[config.mk]
export PLATFORM = ihp-sg13g2
export DESIGN_NAME = seq_cska
export DESIGN_NICKNAME = d
export VERILOG_FILES = /design/src/rtl/seq_cska_pkg.sv /design/src/rtl/seq_cska_block.sv /design/src/rtl/seq_cska.sv
export SDC_FILE = /design/constraint.sdc
export NUM_CORES = 1
export LEC_CHECK = 0
export BUFFER_PORTS_ARGS = -buffer_cell sg13g2_buf_4
export CELL_PAD_IN_SITES_DETAIL_PLACEMENT = 0
export CELL_PAD_IN_SITES_GLOBAL_PLACEMENT = 1
export CORE_MARGIN = 17
export CORE_UTILIZATION = 49
export DETAILED_ROUTE_END_ITERATION = 7
export PLACE_DENSITY = 0.92
export SYNTH_ARGS = -nofsm -noshare
export SYNTH_HDL_FRONTEND = slang
export SYNTH_SLANG_ARGS = --single-unit
[constraint.sdc]
create_clock -name clk -period 4.3 [get_ports clk]
set_clock_uncertainty 0.05 [all_clocks]
set_input_delay 0.215 -clock clk [delete_from_list [all_inputs] [get_ports clk]]
set_output_delay 0.215 -clock clk [all_outputs]
set_load 0.01 [all_outputs]
[src/rtl/seq_cska_pkg.sv]
// Purpose: shared types and sizing helpers for the block-serial carry-skip adder.
// Latency: n/a (declarations only).
// Backpressure: n/a (declarations only).
//
// Contents:
//   state_e  - controller states IDLE / RUN / DONE
//   num_blk  - number of skip blocks for a given operand width and block width
//   idx_w    - width of a register able to index n blocks (never below 1 bit)
package seq_cska_pkg;

    typedef enum logic [1:0] {
        IDLE = 2'd0,
        RUN  = 2'd1,
        DONE = 2'd2
    } state_e;

    localparam int DEF_WIDTH   = 16;
    localparam int DEF_BLOCK_W = 4;

    function automatic int num_blk(input int width, input int block_w);
        return width / block_w;
    endfunction

    // $clog2(1) is 0, which would give a zero-width index for a single block.
    function automatic int idx_w(input int n);
        return (n > 1) ? $clog2(n) : 1;
    endfunction

endpackage

[src/rtl/seq_cska_block.sv]
// Purpose: one combinational carry-skip block (ripple sum plus skip mux on the carry-out).
// Latency: combinational, zero cycles.
// Backpressure: none, pure function of its inputs.
//
// Ports:
//   a_blk, b_blk - BLOCK_W-bit operand slices
//   c_in         - carry into the block
//   s_blk        - BLOCK_W-bit sum slice
//   c_out        - block carry-out, taken from c_in when the whole block propagates
//   p_all        - 1 when every bit of the block propagates (a ^ b all ones)
//   c_msb        - ripple carry into the most significant bit of the block
module cska_block #(
    parameter int BLOCK_W = 4
) (
    input  logic [BLOCK_W-1:0] a_blk,
    input  logic [BLOCK_W-1:0] b_blk,
    input  logic               c_in,
    output logic [BLOCK_W-1:0] s_blk,
    output logic               c_out,
    output logic               p_all,
    output logic               c_msb
);

    logic [BLOCK_W-1:0] prop;
    logic [BLOCK_W-1:0] gen;

    assign prop  = a_blk ^ b_blk;
    assign gen   = a_blk & b_blk;
    assign p_all = &prop;

    always_comb begin
        logic [BLOCK_W:0] c;
        c     = '0;
        s_blk = '0;
        c[0]  = c_in;
        for (int i = 0; i < BLOCK_W; i++) begin
            s_blk[i] = prop[i] ^ c[i];
            c[i+1]   = gen[i] | (prop[i] & c[i]);
        end
        c_msb = c[BLOCK_W-1];
        // When every bit propagates the ripple carry-out equals c_in, so the
        // skip path lets the carry bypass the chain without changing the value.
        c_out = p_all ? c_in : c[BLOCK_W];
    end

endmodule

[src/rtl/seq_cska.sv]
// Purpose: block-serial carry-skip adder, one BLOCK_W slice per clock, signed/unsigned with overflow.
// Latency: out_valid rises NUM_BLK cycles after the accept edge; back-to-back gives one result per NUM_BLK+1 cycles.
// Backpressure: result held in DONE while out_ready=0; in_ready only when idle or when the result is being taken.
//
// Ports:
//   clk, rst             - rising-edge clock, asynchronous active-high reset
//   in_valid / in_ready  - operand handshake (a, b, cin, is_signed sampled on accept)
//   out_valid / out_ready- result handshake
//   sum[WIDTH:0]         - result; top bit is carry-out (unsigned) or sign extension (signed)
//   ovf                  - two's-complement overflow, always 0 in unsigned mode
//   skip_cnt             - (only with SEQ_CSKA_SKIP_CNT_EN defined) number of fully
//                          propagating blocks in the current operation
//
// Build option: define SEQ_CSKA_SKIP_CNT_EN to add the skip_cnt output and its counter.
module seq_cska
    import seq_cska_pkg::*;
#(
    parameter  int WIDTH   = DEF_WIDTH,
    parameter  int BLOCK_W = DEF_BLOCK_W,
    localparam int NUM_BLK = num_blk(WIDTH, BLOCK_W),
    localparam int IDX_W   = idx_w(NUM_BLK),
    localparam int CNT_W   = $clog2(NUM_BLK + 1)
) (
    input  logic             clk,
    input  logic             rst,
    input  logic             in_valid,
    output logic             in_ready,
    input  logic [WIDTH-1:0] a,
    input  logic [WIDTH-1:0] b,
    input  logic             cin,
    input  logic             is_signed,
    output logic             out_valid,
    input  logic             out_ready,
    output logic [WIDTH:0]   sum,
    output logic             ovf
`ifdef SEQ_CSKA_SKIP_CNT_EN
    ,
    output logic [CNT_W-1:0] skip_cnt
`endif
);

    if (BLOCK_W < 1 || WIDTH < BLOCK_W || (WIDTH % BLOCK_W) != 0) begin : g_bad_width
        $error("seq_cska: WIDTH must be a non-zero multiple of BLOCK_W");
    end

    state_e             state;
    logic [IDX_W-1:0]   k;
    logic               carry;
    logic [WIDTH-1:0]   a_r;
    logic [WIDTH-1:0]   b_r;
    logic               signed_r;

    logic [BLOCK_W-1:0] a_blk;
    logic [BLOCK_W-1:0] b_blk;
    logic [BLOCK_W-1:0] s_blk;
    logic               c_out;
    logic               p_all;
    logic               c_msb;
    logic               accept;
    logic               last_blk;

    assign in_ready = (state == IDLE) || ((state == DONE) && out_ready);
    assign accept   = in_valid && in_ready;
    assign last_blk = (k == IDX_W'(NUM_BLK - 1));

    // Select the operand slice for the current block; indices past NUM_BLK-1
    // never occur, so the default zero is only a don't-care filler.
    always_comb begin
        a_blk = '0;
        b_blk = '0;
        for (int i = 0; i < NUM_BLK; i++) begin
            if (k == IDX_W'(i)) begin
                a_blk = a_r[i*BLOCK_W +: BLOCK_W];
                b_blk = b_r[i*BLOCK_W +: BLOCK_W];
            end
        end
    end

    cska_block #(
        .BLOCK_W (BLOCK_W)
    ) u_blk (
        .a_blk (a_blk),
        .b_blk (b_blk),
        .c_in  (carry),
        .s_blk (s_blk),
        .c_out (c_out),
        .p_all (p_all),
        .c_msb (c_msb)
    );

    always_ff @(posedge clk or posedge rst) begin
        if (rst) begin
            state     <= IDLE;
            k         <= '0;
            carry     <= 1'b0;
            a_r       <= '0;
            b_r       <= '0;
            signed_r  <= 1'b0;
            sum       <= '0;
            ovf       <= 1'b0;
            out_valid <= 1'b0;
`ifdef SEQ_CSKA_SKIP_CNT_EN
            skip_cnt  <= '0;
`endif
        end else if (accept) begin
            // Accept can happen from IDLE or from DONE while the result is
            // being taken; both drop out_valid and restart at block 0.
            a_r       <= a;
            b_r       <= b;
            signed_r  <= is_signed;
            carry     <= cin;
            k         <= '0;
            out_valid <= 1'b0;
            state     <= RUN;
`ifdef SEQ_CSKA_SKIP_CNT_EN
            skip_cnt  <= '0;
`endif
        end else begin
            case (state)
                RUN: begin
                    for (int i = 0; i < NUM_BLK; i++) begin
                        if (k == IDX_W'(i)) begin
                            sum[i*BLOCK_W +: BLOCK_W] <= s_blk;
                        end
                    end
                    carry <= c_out;
`ifdef SEQ_CSKA_SKIP_CNT_EN
                    if (p_all) begin
                        skip_cnt <= skip_cnt + CNT_W'(1);
                    end
`endif
                    if (last_blk) begin
                        // Signed: the true sign of the (WIDTH+1)-bit result is
                        // a_msb ^ b_msb ^ carry-out; overflow is a mismatch
                        // between the carries into and out of the MSB.
                        if (signed_r) begin
                            sum[WIDTH] <= a_r[WIDTH-1] ^ b_r[WIDTH-1] ^ c_out;
                            ovf        <= c_msb ^ c_out;
                        end else begin
                            sum[WIDTH] <= c_out;
                            ovf        <= 1'b0;
                        end
                        out_valid <= 1'b1;
                        state     <= DONE;
                    end else begin
                        k <= k + IDX_W'(1);
                    end
                end
                DONE: begin
                    if (out_ready) begin
                        out_valid <= 1'b0;
                        state     <= IDLE;
                    end
                end
                IDLE: begin
                    out_valid <= 1'b0;
                end
                default: begin
                    out_valid <= 1'b0;
                    state     <= IDLE;
                end
            endcase
        end
    end

`ifndef SEQ_CSKA_SKIP_CNT_EN
    // Without the counter the propagate flag only feeds the skip mux inside
    // the block; keep it referenced so the port is not left dangling.
    logic unused_p_all;
    assign unused_p_all = p_all;
`endif

endmodule

==> flow_summary.toml, run 1 <==
[global_route]
grt_usage_pct = 6.61
antenna_found_initial = 0
grt_pass1_vias = 1913
overflow = 0
grt_max_degree = 17
grt_pass1_wl_um = 12300

[placed_design]
place_hpwl_um = 5910
gp_congestion = 0.495
dpl_cell_area_um2 = 5520
port_buffers = 57

[clocking]
cts_tree = "done"
insertion_delay_ns = 0.33
cts_inserted_buffers = 17
clk_path_buf_depth = 2
clk_pin_slew_ns = 0.03
postCtsSetupRepairBufs = 0
htree_levels = 4
clock-root-buffer = "buf_4"
numClockSinks = 57
cts-resized-gates = 0

[die]
die_area_um2 = 17300
coreArea_um2 = 9160
n_tap_cell = 0
ios = 58
rows = 25
fp.dieH_um = 132
fp.dieW_um = 132
initial_core_util_pct = 51.0

[logic_synthesis]
synth_compound_area_share_pct = 2.91
yosys.area_share.simple_pct = 6.13
synth_seq_cells = 57
synth.area.mux_share_pct = 26.0
synth.distinct_cells = 26
avgSynthCellArea_um2 = 25.7
syn-num-nets = 220
synth_cells = 182
ys_seq_area_share_pct = 59.7
post-synth-top-area-fraction_pct = 59.7
ys_warn_count = 1
synth_xor_area_share_pct = 2.79
synth_top_area_cell = "dfrbpq_1"
netlist_area_um2 = 4680
yosys-top-cells-area = "dfrbpq_1, mux2_1, mux4_1, xnor2_1, nand2_1"
synth_comb_area_leader = "multiplexers"

[timing]
report.final.setup_viol = 0
slew_viol_final = 0
relSlewSlack_pct = 82.4
period_share_pct = 41.4
max_freq_mhz = 561
fin_setup_tns_ns = 0
min_period_ns = 1.78
rsz0062_at_grt = "no"
finalHoldViolCount = 0
tightest_slew_ns = 0.441
drv_fanout = 1

[layout]
n_antenna_cell = 0
layout_common_cells = "buf_4, dfrbpq_1, mux2_1"
nets = 314
final_core_util_pct = 66.8
fin_area_um2 = 6120
drive_above_1_share_pct = 27.0
fillCellCount = 416
synthToLayoutAreaGrowth_pct = 30.8
final_common_cell = "buf_4"

[worst_setup_path]
worstSetupPathType = "flip-flop to flip-flop"
end_kind = "flip-flop"
crit_buf_inv = 1
crit_chain = "buf_1 -> mux4_1 -> o21ai_1 -> a221oi_1 -> nor3_1 -> or4_1 -> nand3_1"
max_stage_delay_ns = 0.39
start_kind = "flip-flop"
worst_path_dominant_cell_family = "simple AND/OR/NAND/NOR gates"
cp_slowest_cell = "mux4_1"
crit_arrival_ns = 1.94
path_max_fanout = 8
crit_required_ns = 4.45

[route]
wl_metal4_um = 62
dr.pass1.iters = 4
wl_per_cell_um = 27.2
drc = 0
num_vias = 1691
drt-metal2-wl_um = 3670
dr_wl_metal3_um = 3900
postRouteAntennaNets = 0
detail_route.iter0.violations = 44
viasPerCell = 6.02
routed_wl_um = 7650

[job]
cap_violations = 0

[worst_hold_path]
hold_path.class = "input pin to flip-flop"

[outcome]
status = "finished, violations left"
violations = "fanout limit"
[logic make-up (layout without fill, tap and decap cells)]
family                    after synthesis  count (layout)
and+or+nand+nor                        33              33
DFF                                    57              57
xor gates and xnor gates                9               9
muxes                                  58              58
buffers and inverters                  12             111
AOI/OAI and AO/OA                      13              13
[cell usage after synthesis]
| master | number |
|---|---|
| a21o_1 | 1 |
| a21oi_1 | 1 |
| a221oi_1 | 2 |
| a22oi_1 | 2 |
| and2_1 | 4 |
| and3_1 | 1 |
| buf_1 | 5 |
| buf_16 | 1 |
| buf_2 | 1 |
| dfrbpq_1 | 57 |
| inv_1 | 5 |
| mux2_1 | 49 |
| mux2_2 | 1 |
| mux4_1 | 8 |
| nand2_1 | 9 |
| nand2b_1 | 2 |
| nand3_1 | 3 |
| nor2_1 | 6 |
| nor2_2 | 1 |
| nor2b_1 | 2 |
| nor3_1 | 3 |
| o21ai_1 | 7 |
| or3_1 | 1 |
| or4_1 | 1 |
| xnor2_1 | 6 |
| xor2_1 | 3 |
[state kept, by name, indices dropped and copies added (netlist names)]
register   flops
a_r           16
b_r           16
carry          1
k              2
out_valid      1
ovf            1
signed_r       1
state          2
sum           17
[worst paths after layout]
check                               from  endpoint  slack (ns)  cells after the start
worst max-delay path                k[0]   sum[16]        2.52                      7
worst min-delay path            in_valid      k[0]        0.03                      2
worst max register to register      k[0]   sum[16]        2.52                      7
worst min register to register       ovf       ovf        0.25                      2
max in group asynchronous            rst   b_r[15]        2.92                      7
min in group asynchronous            rst   sum[13]        0.09                      2
[per-stage QoR]
stage,cells,worst slack (ns),hold slack [ns]
floorplan,182,2.83,0.237
finish,281,2.52,0.0254
global route,281,2.38,0.0000432
CTS,271,2.52,0.0111
detailed placement,247,2.53,0.230
global placement,247,2.58,0.229
[worst register-to-register path: stages, from the launching register on]
cell and delay [ns]:
dfrbpq_1 0.21, buf_1 0.33, mux4_1 0.39, o21ai_1 0.14, a221oi_1 0.14, nor3_1 0.19
or4_1 0.14, nand3_1 0.07
[what timing repair did]
item,in CTS,in global routing
endpoints found under the hold margin,0,10
hold buffers,0,10
setup endpoints to repair,0,0
[area by class of cell]
class                   instances  area (um2)  share of cell area, %
multi-input cells             113        1770                   28.9
flip-flops and latches         57        2790                   45.7
clock buffers                  17         392                   6.41
clock inverters                 7        38.1                  0.623
inverters                       5        27.2                  0.445
repair buffers                 82        1100                   18.0
[per-layer routing]
metal	vias up	part of all wire [%]	track usage (%)
Metal5	-	0.18	0
Metal4	2	0.81	0
Metal3	15	51	12.0
Metal2	769	48	14.7
Metal1	905	-	-
Power of run 1 is not shown: default switching activity piles up to over one toggle a cycle in this logic, so the estimate is an artifact.
==> run 2, diff against run 1 <==
--- a/config.mk
+++ b/config.mk
@@ -9,9 +9,9 @@
 export CELL_PAD_IN_SITES_DETAIL_PLACEMENT = 0
 export CELL_PAD_IN_SITES_GLOBAL_PLACEMENT = 1
 export CORE_MARGIN = 17
-export CORE_UTILIZATION = 49
+export CORE_UTILIZATION = 46
 export DETAILED_ROUTE_END_ITERATION = 7
-export PLACE_DENSITY = 0.92
+export PLACE_DENSITY = 0.87
 export SYNTH_ARGS = -nofsm -noshare
 export SYNTH_HDL_FRONTEND = slang
 export SYNTH_SLANG_ARGS = --single-unit
==> constraint.sdc (replaced) <==
create_clock -name clk -period 1.7 [get_ports clk]
set_clock_uncertainty 0.05 [all_clocks]
set_input_delay 0.085 -clock clk [delete_from_list [all_inputs] [get_ports clk]]
set_output_delay 0.085 -clock clk [all_outputs]
set_load 0.01 [all_outputs]
==> run 2 against run 1 <==
  * The flow still finishes with violations (fanout limit)
  * Worst setup slack worse by 2.4 ns
  * Utilization grew 0.067 points
  * Global-route usage grew 0.055 points
  * Non-clock buffer count is 31 higher
  * Clock-buffer cell count unchanged
  * Critical path depth did not move
  * Hold slack better by 0.22 ns
  * Flip-flop and latch count unchanged
  * Design area is 7.7% higher
  * Sequential share of layout area down 3.3 points
==> flow_summary.toml, run 2 (same netlist as run 1, synthesis figures left out) <==
[timing]
max_freq_mhz = 648
fin_setup_tns_ns = 0
finalHoldViolCount = 0
relSlewSlack_pct = 80.5
tightest_slew_ns = 0.489
min_period_ns = 1.54
rsz0062_at_grt = "no"
slew_viol_final = 0
drv_fanout = 1
report.final.setup_viol = 0
period_share_pct = 90.7

[worst_hold_path]
hold_path.class = "flip-flop to flip-flop"
min-delay-start = "ovf"
holdPathStages = 2
holdPathEnd = "ovf"

[placed_design]
port_buffers = 57
gp_congestion = 0.498
dpl_cell_area_um2 = 5550
place_hpwl_um = 5940

[outcome]
status = "finished, violations left"
violations = "fanout limit"

[clocking]
clock-root-buffer = "buf_4"
clk_path_buf_depth = 2
clk_pin_slew_ns = 0.03
cts_tree = "done"
insertion_delay_ns = 0.33
postCtsSetupRepairBufs = 0
htree_levels = 4
cts_inserted_buffers = 17
numClockSinks = 57

[worst_setup_path]
path_max_fanout = 8
worst_path_dominant_cell_family = "simple AND/OR/NAND/NOR gates"
worst-r2r-cell-count = 7
r2r_slack_ns = 0.16
crit_chain = "buf_2 -> mux4_1 -> nor2_1 -> a221oi_1 -> nor3_1 -> or4_1 -> nand3_1"
max_stage_delay_ns = 0.30
reg2reg_from = "k[0]"
start_kind = "flip-flop"
worstSetupPathType = "flip-flop to flip-flop"
crit_buf_inv = 1
regToRegEndpoint = "sum[16]"
end_kind = "flip-flop"
crit_arrival_ns = 1.70
cp_slowest_cell = "dfrbpq_1"
crit_required_ns = 1.85

[layout]
reg_top3 = "sum x17, a_r x16, b_r x16"
n_antenna_cell = 0
synthToLayoutAreaGrowth_pct = 40.8
largest_reg_flops = 17
final_core_util_pct = 66.8
regMostFlops = "sum"
nets = 345
layout_common_cells = "buf_4, dfrbpq_1, mux2_1"
drive_above_1_share_pct = 24.7
fin_area_um2 = 6590
final_common_cell = "buf_4"

[route]
wl_per_cell_um = 25.9
dr.pass1.iters = 4
drc = 0
num_vias = 1748
routed_wl_um = 8090
postRouteAntennaNets = 0
viasPerCell = 5.60
detail_route.iter0.violations = 66

[pwr]
p_clk_share_pct = 17.1
p_switching_uw = 1630
combPwrFrac_pct = 35.8
power_uw = 6470
p_sw_share_pct = 25.2
power_frac_seq_pct = 47.1
peakVddDrop_v = 0.0144
internal_power_uw = 4840
leakage_uw = 0.270
power_density_nw_per_um2 = 983

[job]
cap_violations = 0

[die]
initial_core_util_pct = 47.4
n_tap_cell = 0
die_area_um2 = 18200
fp.dieW_um = 135
fp.dieH_um = 135
coreArea_um2 = 9860
ios = 58
rows = 26

[global_route]
grt_usage_pct = 6.67
antenna_found_initial = 0
grt_max_degree = 17
grt_pass1_wl_um = 12900
overflow = 0
grt_pass1_vias = 1955
==> run 2: worst max-delay path by stage <==
stage                     from      end  depth (start not counted)
after floorplan           k[0]  sum[16]                          7
final                     k[0]  sum[16]                          7
after CTS                 k[0]   sum[3]                          7
after global placement    k[0]  sum[16]                          7
after global routing      k[0]  sum[16]                          7
after detailed placement  k[0]   sum[3]                          7
==> run 2: cell type report <==
type / count / area [um2]
fillers: 435 / 3270
clock buffers: 17 / 392
inverters: 5 / 27.2
repair buffers: 113 / 1570
clock inverters: 7 / 38.1
flip-flops and latches: 57 / 2790
multi-input cells: 113 / 1770
==> run 2: power by group through the flow <==
| stage | Clock (uW) | Sequential, uW | Combinational, uW |
|---|---|---|---|
| 2_1_floorplan | 0 | 3010 | 1710 |
| 3_3_place_gp | 0 | 3090 | 2220 |
| 3_5_place_dp | 0 | 3080 | 2280 |
| 4_1_cts | 1120 | 3070 | 2340 |
| 5_1_grt | 1190 | 3120 | 2560 |
| 6_report | 1110 | 3050 | 2320 |
==> run 2: metal layers <==
metal,up-vias,wire length [um],track usage [%]
Metal1,969,-,-
Metal2,759,4060,15.6
Metal3,20,3880,11.4
Metal4,0,147,0.104
Metal5,-,0,0
==> run 2: through the flow <==
stage	worst slack [ns]	std cells	hold WS, ns
CTS	0.150	312	0.249
global placement	0.229	251	0.230
global route	0.0595	312	0.249
finish	0.158	312	0.245
detailed placement	0.162	251	0.228
floorplan	0.336	182	0.122
==> run 2: what timing repair did <==
item,CTS,global route
endpoints found under the setup margin,0,0
resized for setup,0,0
hold buffers,37,0
endpoints found under the hold margin,37,0
==> run 2: worst min-delay path, delay by kind of cell (launching register included) <==
family | cells | cell delay [ns]
flip-flops | 1 | 0.18
AND/OR/NAND/NOR | 1 | 0.04
AO/OA/AOI/OAI | 1 | 0.04
(Power assumes the default switching activity.)
==> run 3, diff against run 2 <==
--- a/config.mk
+++ b/config.mk
@@ -12,6 +12,7 @@
 export CORE_UTILIZATION = 46
 export DETAILED_ROUTE_END_ITERATION = 7
 export PLACE_DENSITY = 0.87
+export SETUP_SLACK_MARGIN = 0.4
 export SYNTH_ARGS = -nofsm -noshare
 export SYNTH_HDL_FRONTEND = slang
 export SYNTH_SLANG_ARGS = --single-unit
==> run 3 against run 2 <==
  * The flow still finishes with violations (fanout limit)
  * Via count rose by 6.7%
  * Utilization rose by 2.0 points
  * Largest cell class unchanged
  * Design area up 2.9%
  * Hold slack worse by 0.086 ns
  * Clock-buffer cell count up 8
  * Wire length increased by 8.0%
  * Highest routed layer unchanged
  * Cell count grew 6.1%
  * Sequential share of layout area fell by 1.2 points
  * Global-route usage rose by 0.63 points
  * Die area is the same
==> flow_summary.toml, run 3 (same netlist as run 1, synthesis figures left out) <==
[route]
detail_route.iter0.violations = 101
drc = 0
dr.pass1.iters = 4
num_vias = 1865
postRouteAntennaNets = 0
routed_wl_um = 8730
viasPerCell = 5.63
wl_per_cell_um = 26.4

[placed_design]
port_buffers = 57
place_hpwl_um = 6000
gp_congestion = 0.513

[worst_setup_path]
path_max_fanout = 8
crit_chain = "buf_8 -> mux4_1 -> nor2_1 -> a221oi_1 -> nor2_2 -> xnor2_1 -> mux2_1"
end_kind = "flip-flop"
worstSetupPathType = "flip-flop to flip-flop"
cp_slowest_cell = "dfrbpq_2"
crit_arrival_ns = 1.55
worst_path_dominant_cell_family = "multiplexers"
crit_required_ns = 1.86
start_kind = "flip-flop"
crit_buf_inv = 1
max_stage_delay_ns = 0.26

[timing]
relSlewSlack_pct = 89.7
finalHoldViolCount = 0
rsz0062_at_grt = "yes"
period_share_pct = 81.6
max_freq_mhz = 721
report.final.setup_viol = 0
slew_viol_final = 0
min_period_ns = 1.39
tightest_slew_ns = 0.258
fin_setup_tns_ns = 0
drv_fanout = 1

[global_route]
grt_pass1_wl_um = 14100
use_metal3_pct = 12.2
grt_usage_pct = 7.30
metal2_usage_pct = 17.5
grtUsagemetal4_pct = 0.104
grt_pass1_vias = 2125
overflow = 0
antenna_found_initial = 0
grt_max_degree = 17
grt.busiest_layer = "Metal2"

[layout]
final_common_cell = "buf_4"
reg_top3 = "sum x17, a_r x16, b_r x16"
nets = 356
layout_common_cells = "buf_4, dfrbpq_1, mux2_1"
drive_above_1_share_pct = 26.9
n_antenna_cell = 0
largest_reg_flops = 17
regMostFlops = "sum"
synthToLayoutAreaGrowth_pct = 45.0

[clocking]
cts_inserted_buffers = 17
cts_tree = "done"
htree_levels = 4
clock-root-buffer = "buf_4"
insertion_delay_ns = 0.34
numClockSinks = 57
clk_pin_slew_ns = 0.03
clk_path_buf_depth = 2

[job]
cap_violations = 0

[die]
initial_core_util_pct = 47.4
n_tap_cell = 0
rows = 26
ios = 58
die_area_um2 = 18200
fp.dieW_um = 135
fp.dieH_um = 135
coreArea_um2 = 9860

[outcome]
status = "finished, violations left"
violations = "fanout limit"

[worst_hold_path]
hold_path.class = "input pin to flip-flop"
-- run 3: cell count changes in the layout (fill, tap and decap cells not counted), moves of 2 or more --
| cell | previous run | this run |
|---|---|---|
| buf_1 | 18 | 34 |
| dfrbpq_1 | 57 | 55 |
| buf_2 | 1 | 3 |
| nor3_1 | 3 | 0 |
| nor3_2 | 0 | 3 |
| dfrbpq_2 | 0 | 2 |
-- run 3: worst reg2reg max path, stage delays in order, from the launching register on --
cell	delay, ns
dfrbpq_2	0.26
buf_8	0.13
mux4_1	0.25
nor2_1	0.10
a221oi_1	0.09
nor2_2	0.10
xnor2_1	0.16
mux2_1	0.13
-- run 3: layout make-up --
class,instances,area (um2)
clock buffer,25,450
clock inverter,7,38.1
fill,433,3080
inverter,5,29.0
multi-input combinational,113,1800
sequential,57,2800
timing repair buffer,124,1670
-- run 3: metrics by stage --
stage / hold slack [ns] / setup WS (ns) / area (um2) / instances / utilization [%]
2_1_floorplan: 0.122 / 0.388 / 4690 / 182 / -
3_3_place_gp: 0.229 / 0.306 / 5580 / 253 / 56.6
3_5_place_dp: 0.230 / 0.258 / 5580 / 253 / 56.6
4_1_cts: 0.219 / 0.340 / 6750 / 330 / 68.5
5_1_grt: 0.182 / 0.196 / 6780 / 331 / 68.8
6_report: 0.160 / 0.313 / 6780 / 331 / 68.8
-- run 3: final timing paths --
| kind | startpoint | to | slack [ns] | cells after the start |
|---|---|---|---|---|
| max | k[0] | sum[3] | 0.31 | 7 |
| min | out_ready | k[0] | 0.16 | 4 |
| max reg2reg | k[0] | sum[3] | 0.31 | 7 |
| min reg2reg | ovf | ovf | 0.24 | 2 |
| max in group asynchronous | rst | sum[13] | 0.72 | 5 |
| min in group asynchronous | rst | b_r[9] | 0.34 | 3 |
-- run 3: what timing repair did --
action,4_1_cts,5_1_grt
resized for setup,4,5
hold endpoints to repair,42,0
pin swaps,11,4
setup buffers,8,1
hold buffers,37,0
setup endpoints to repair,26,33
-- run 3: layer usage --
| metal | part of all wire [%] | wire length [um] | vias to the layer above |
|---|---|---|---|
| Metal1 | - | - | 997 |
| Metal2 | 51 | 4470 | 837 |
| Metal3 | 46 | 4040 | 31 |
| Metal4 | 2.5 | 220 | 0 |
| Metal5 | 0 | 0 | - |
Power of run 3 is left out for the same reason.
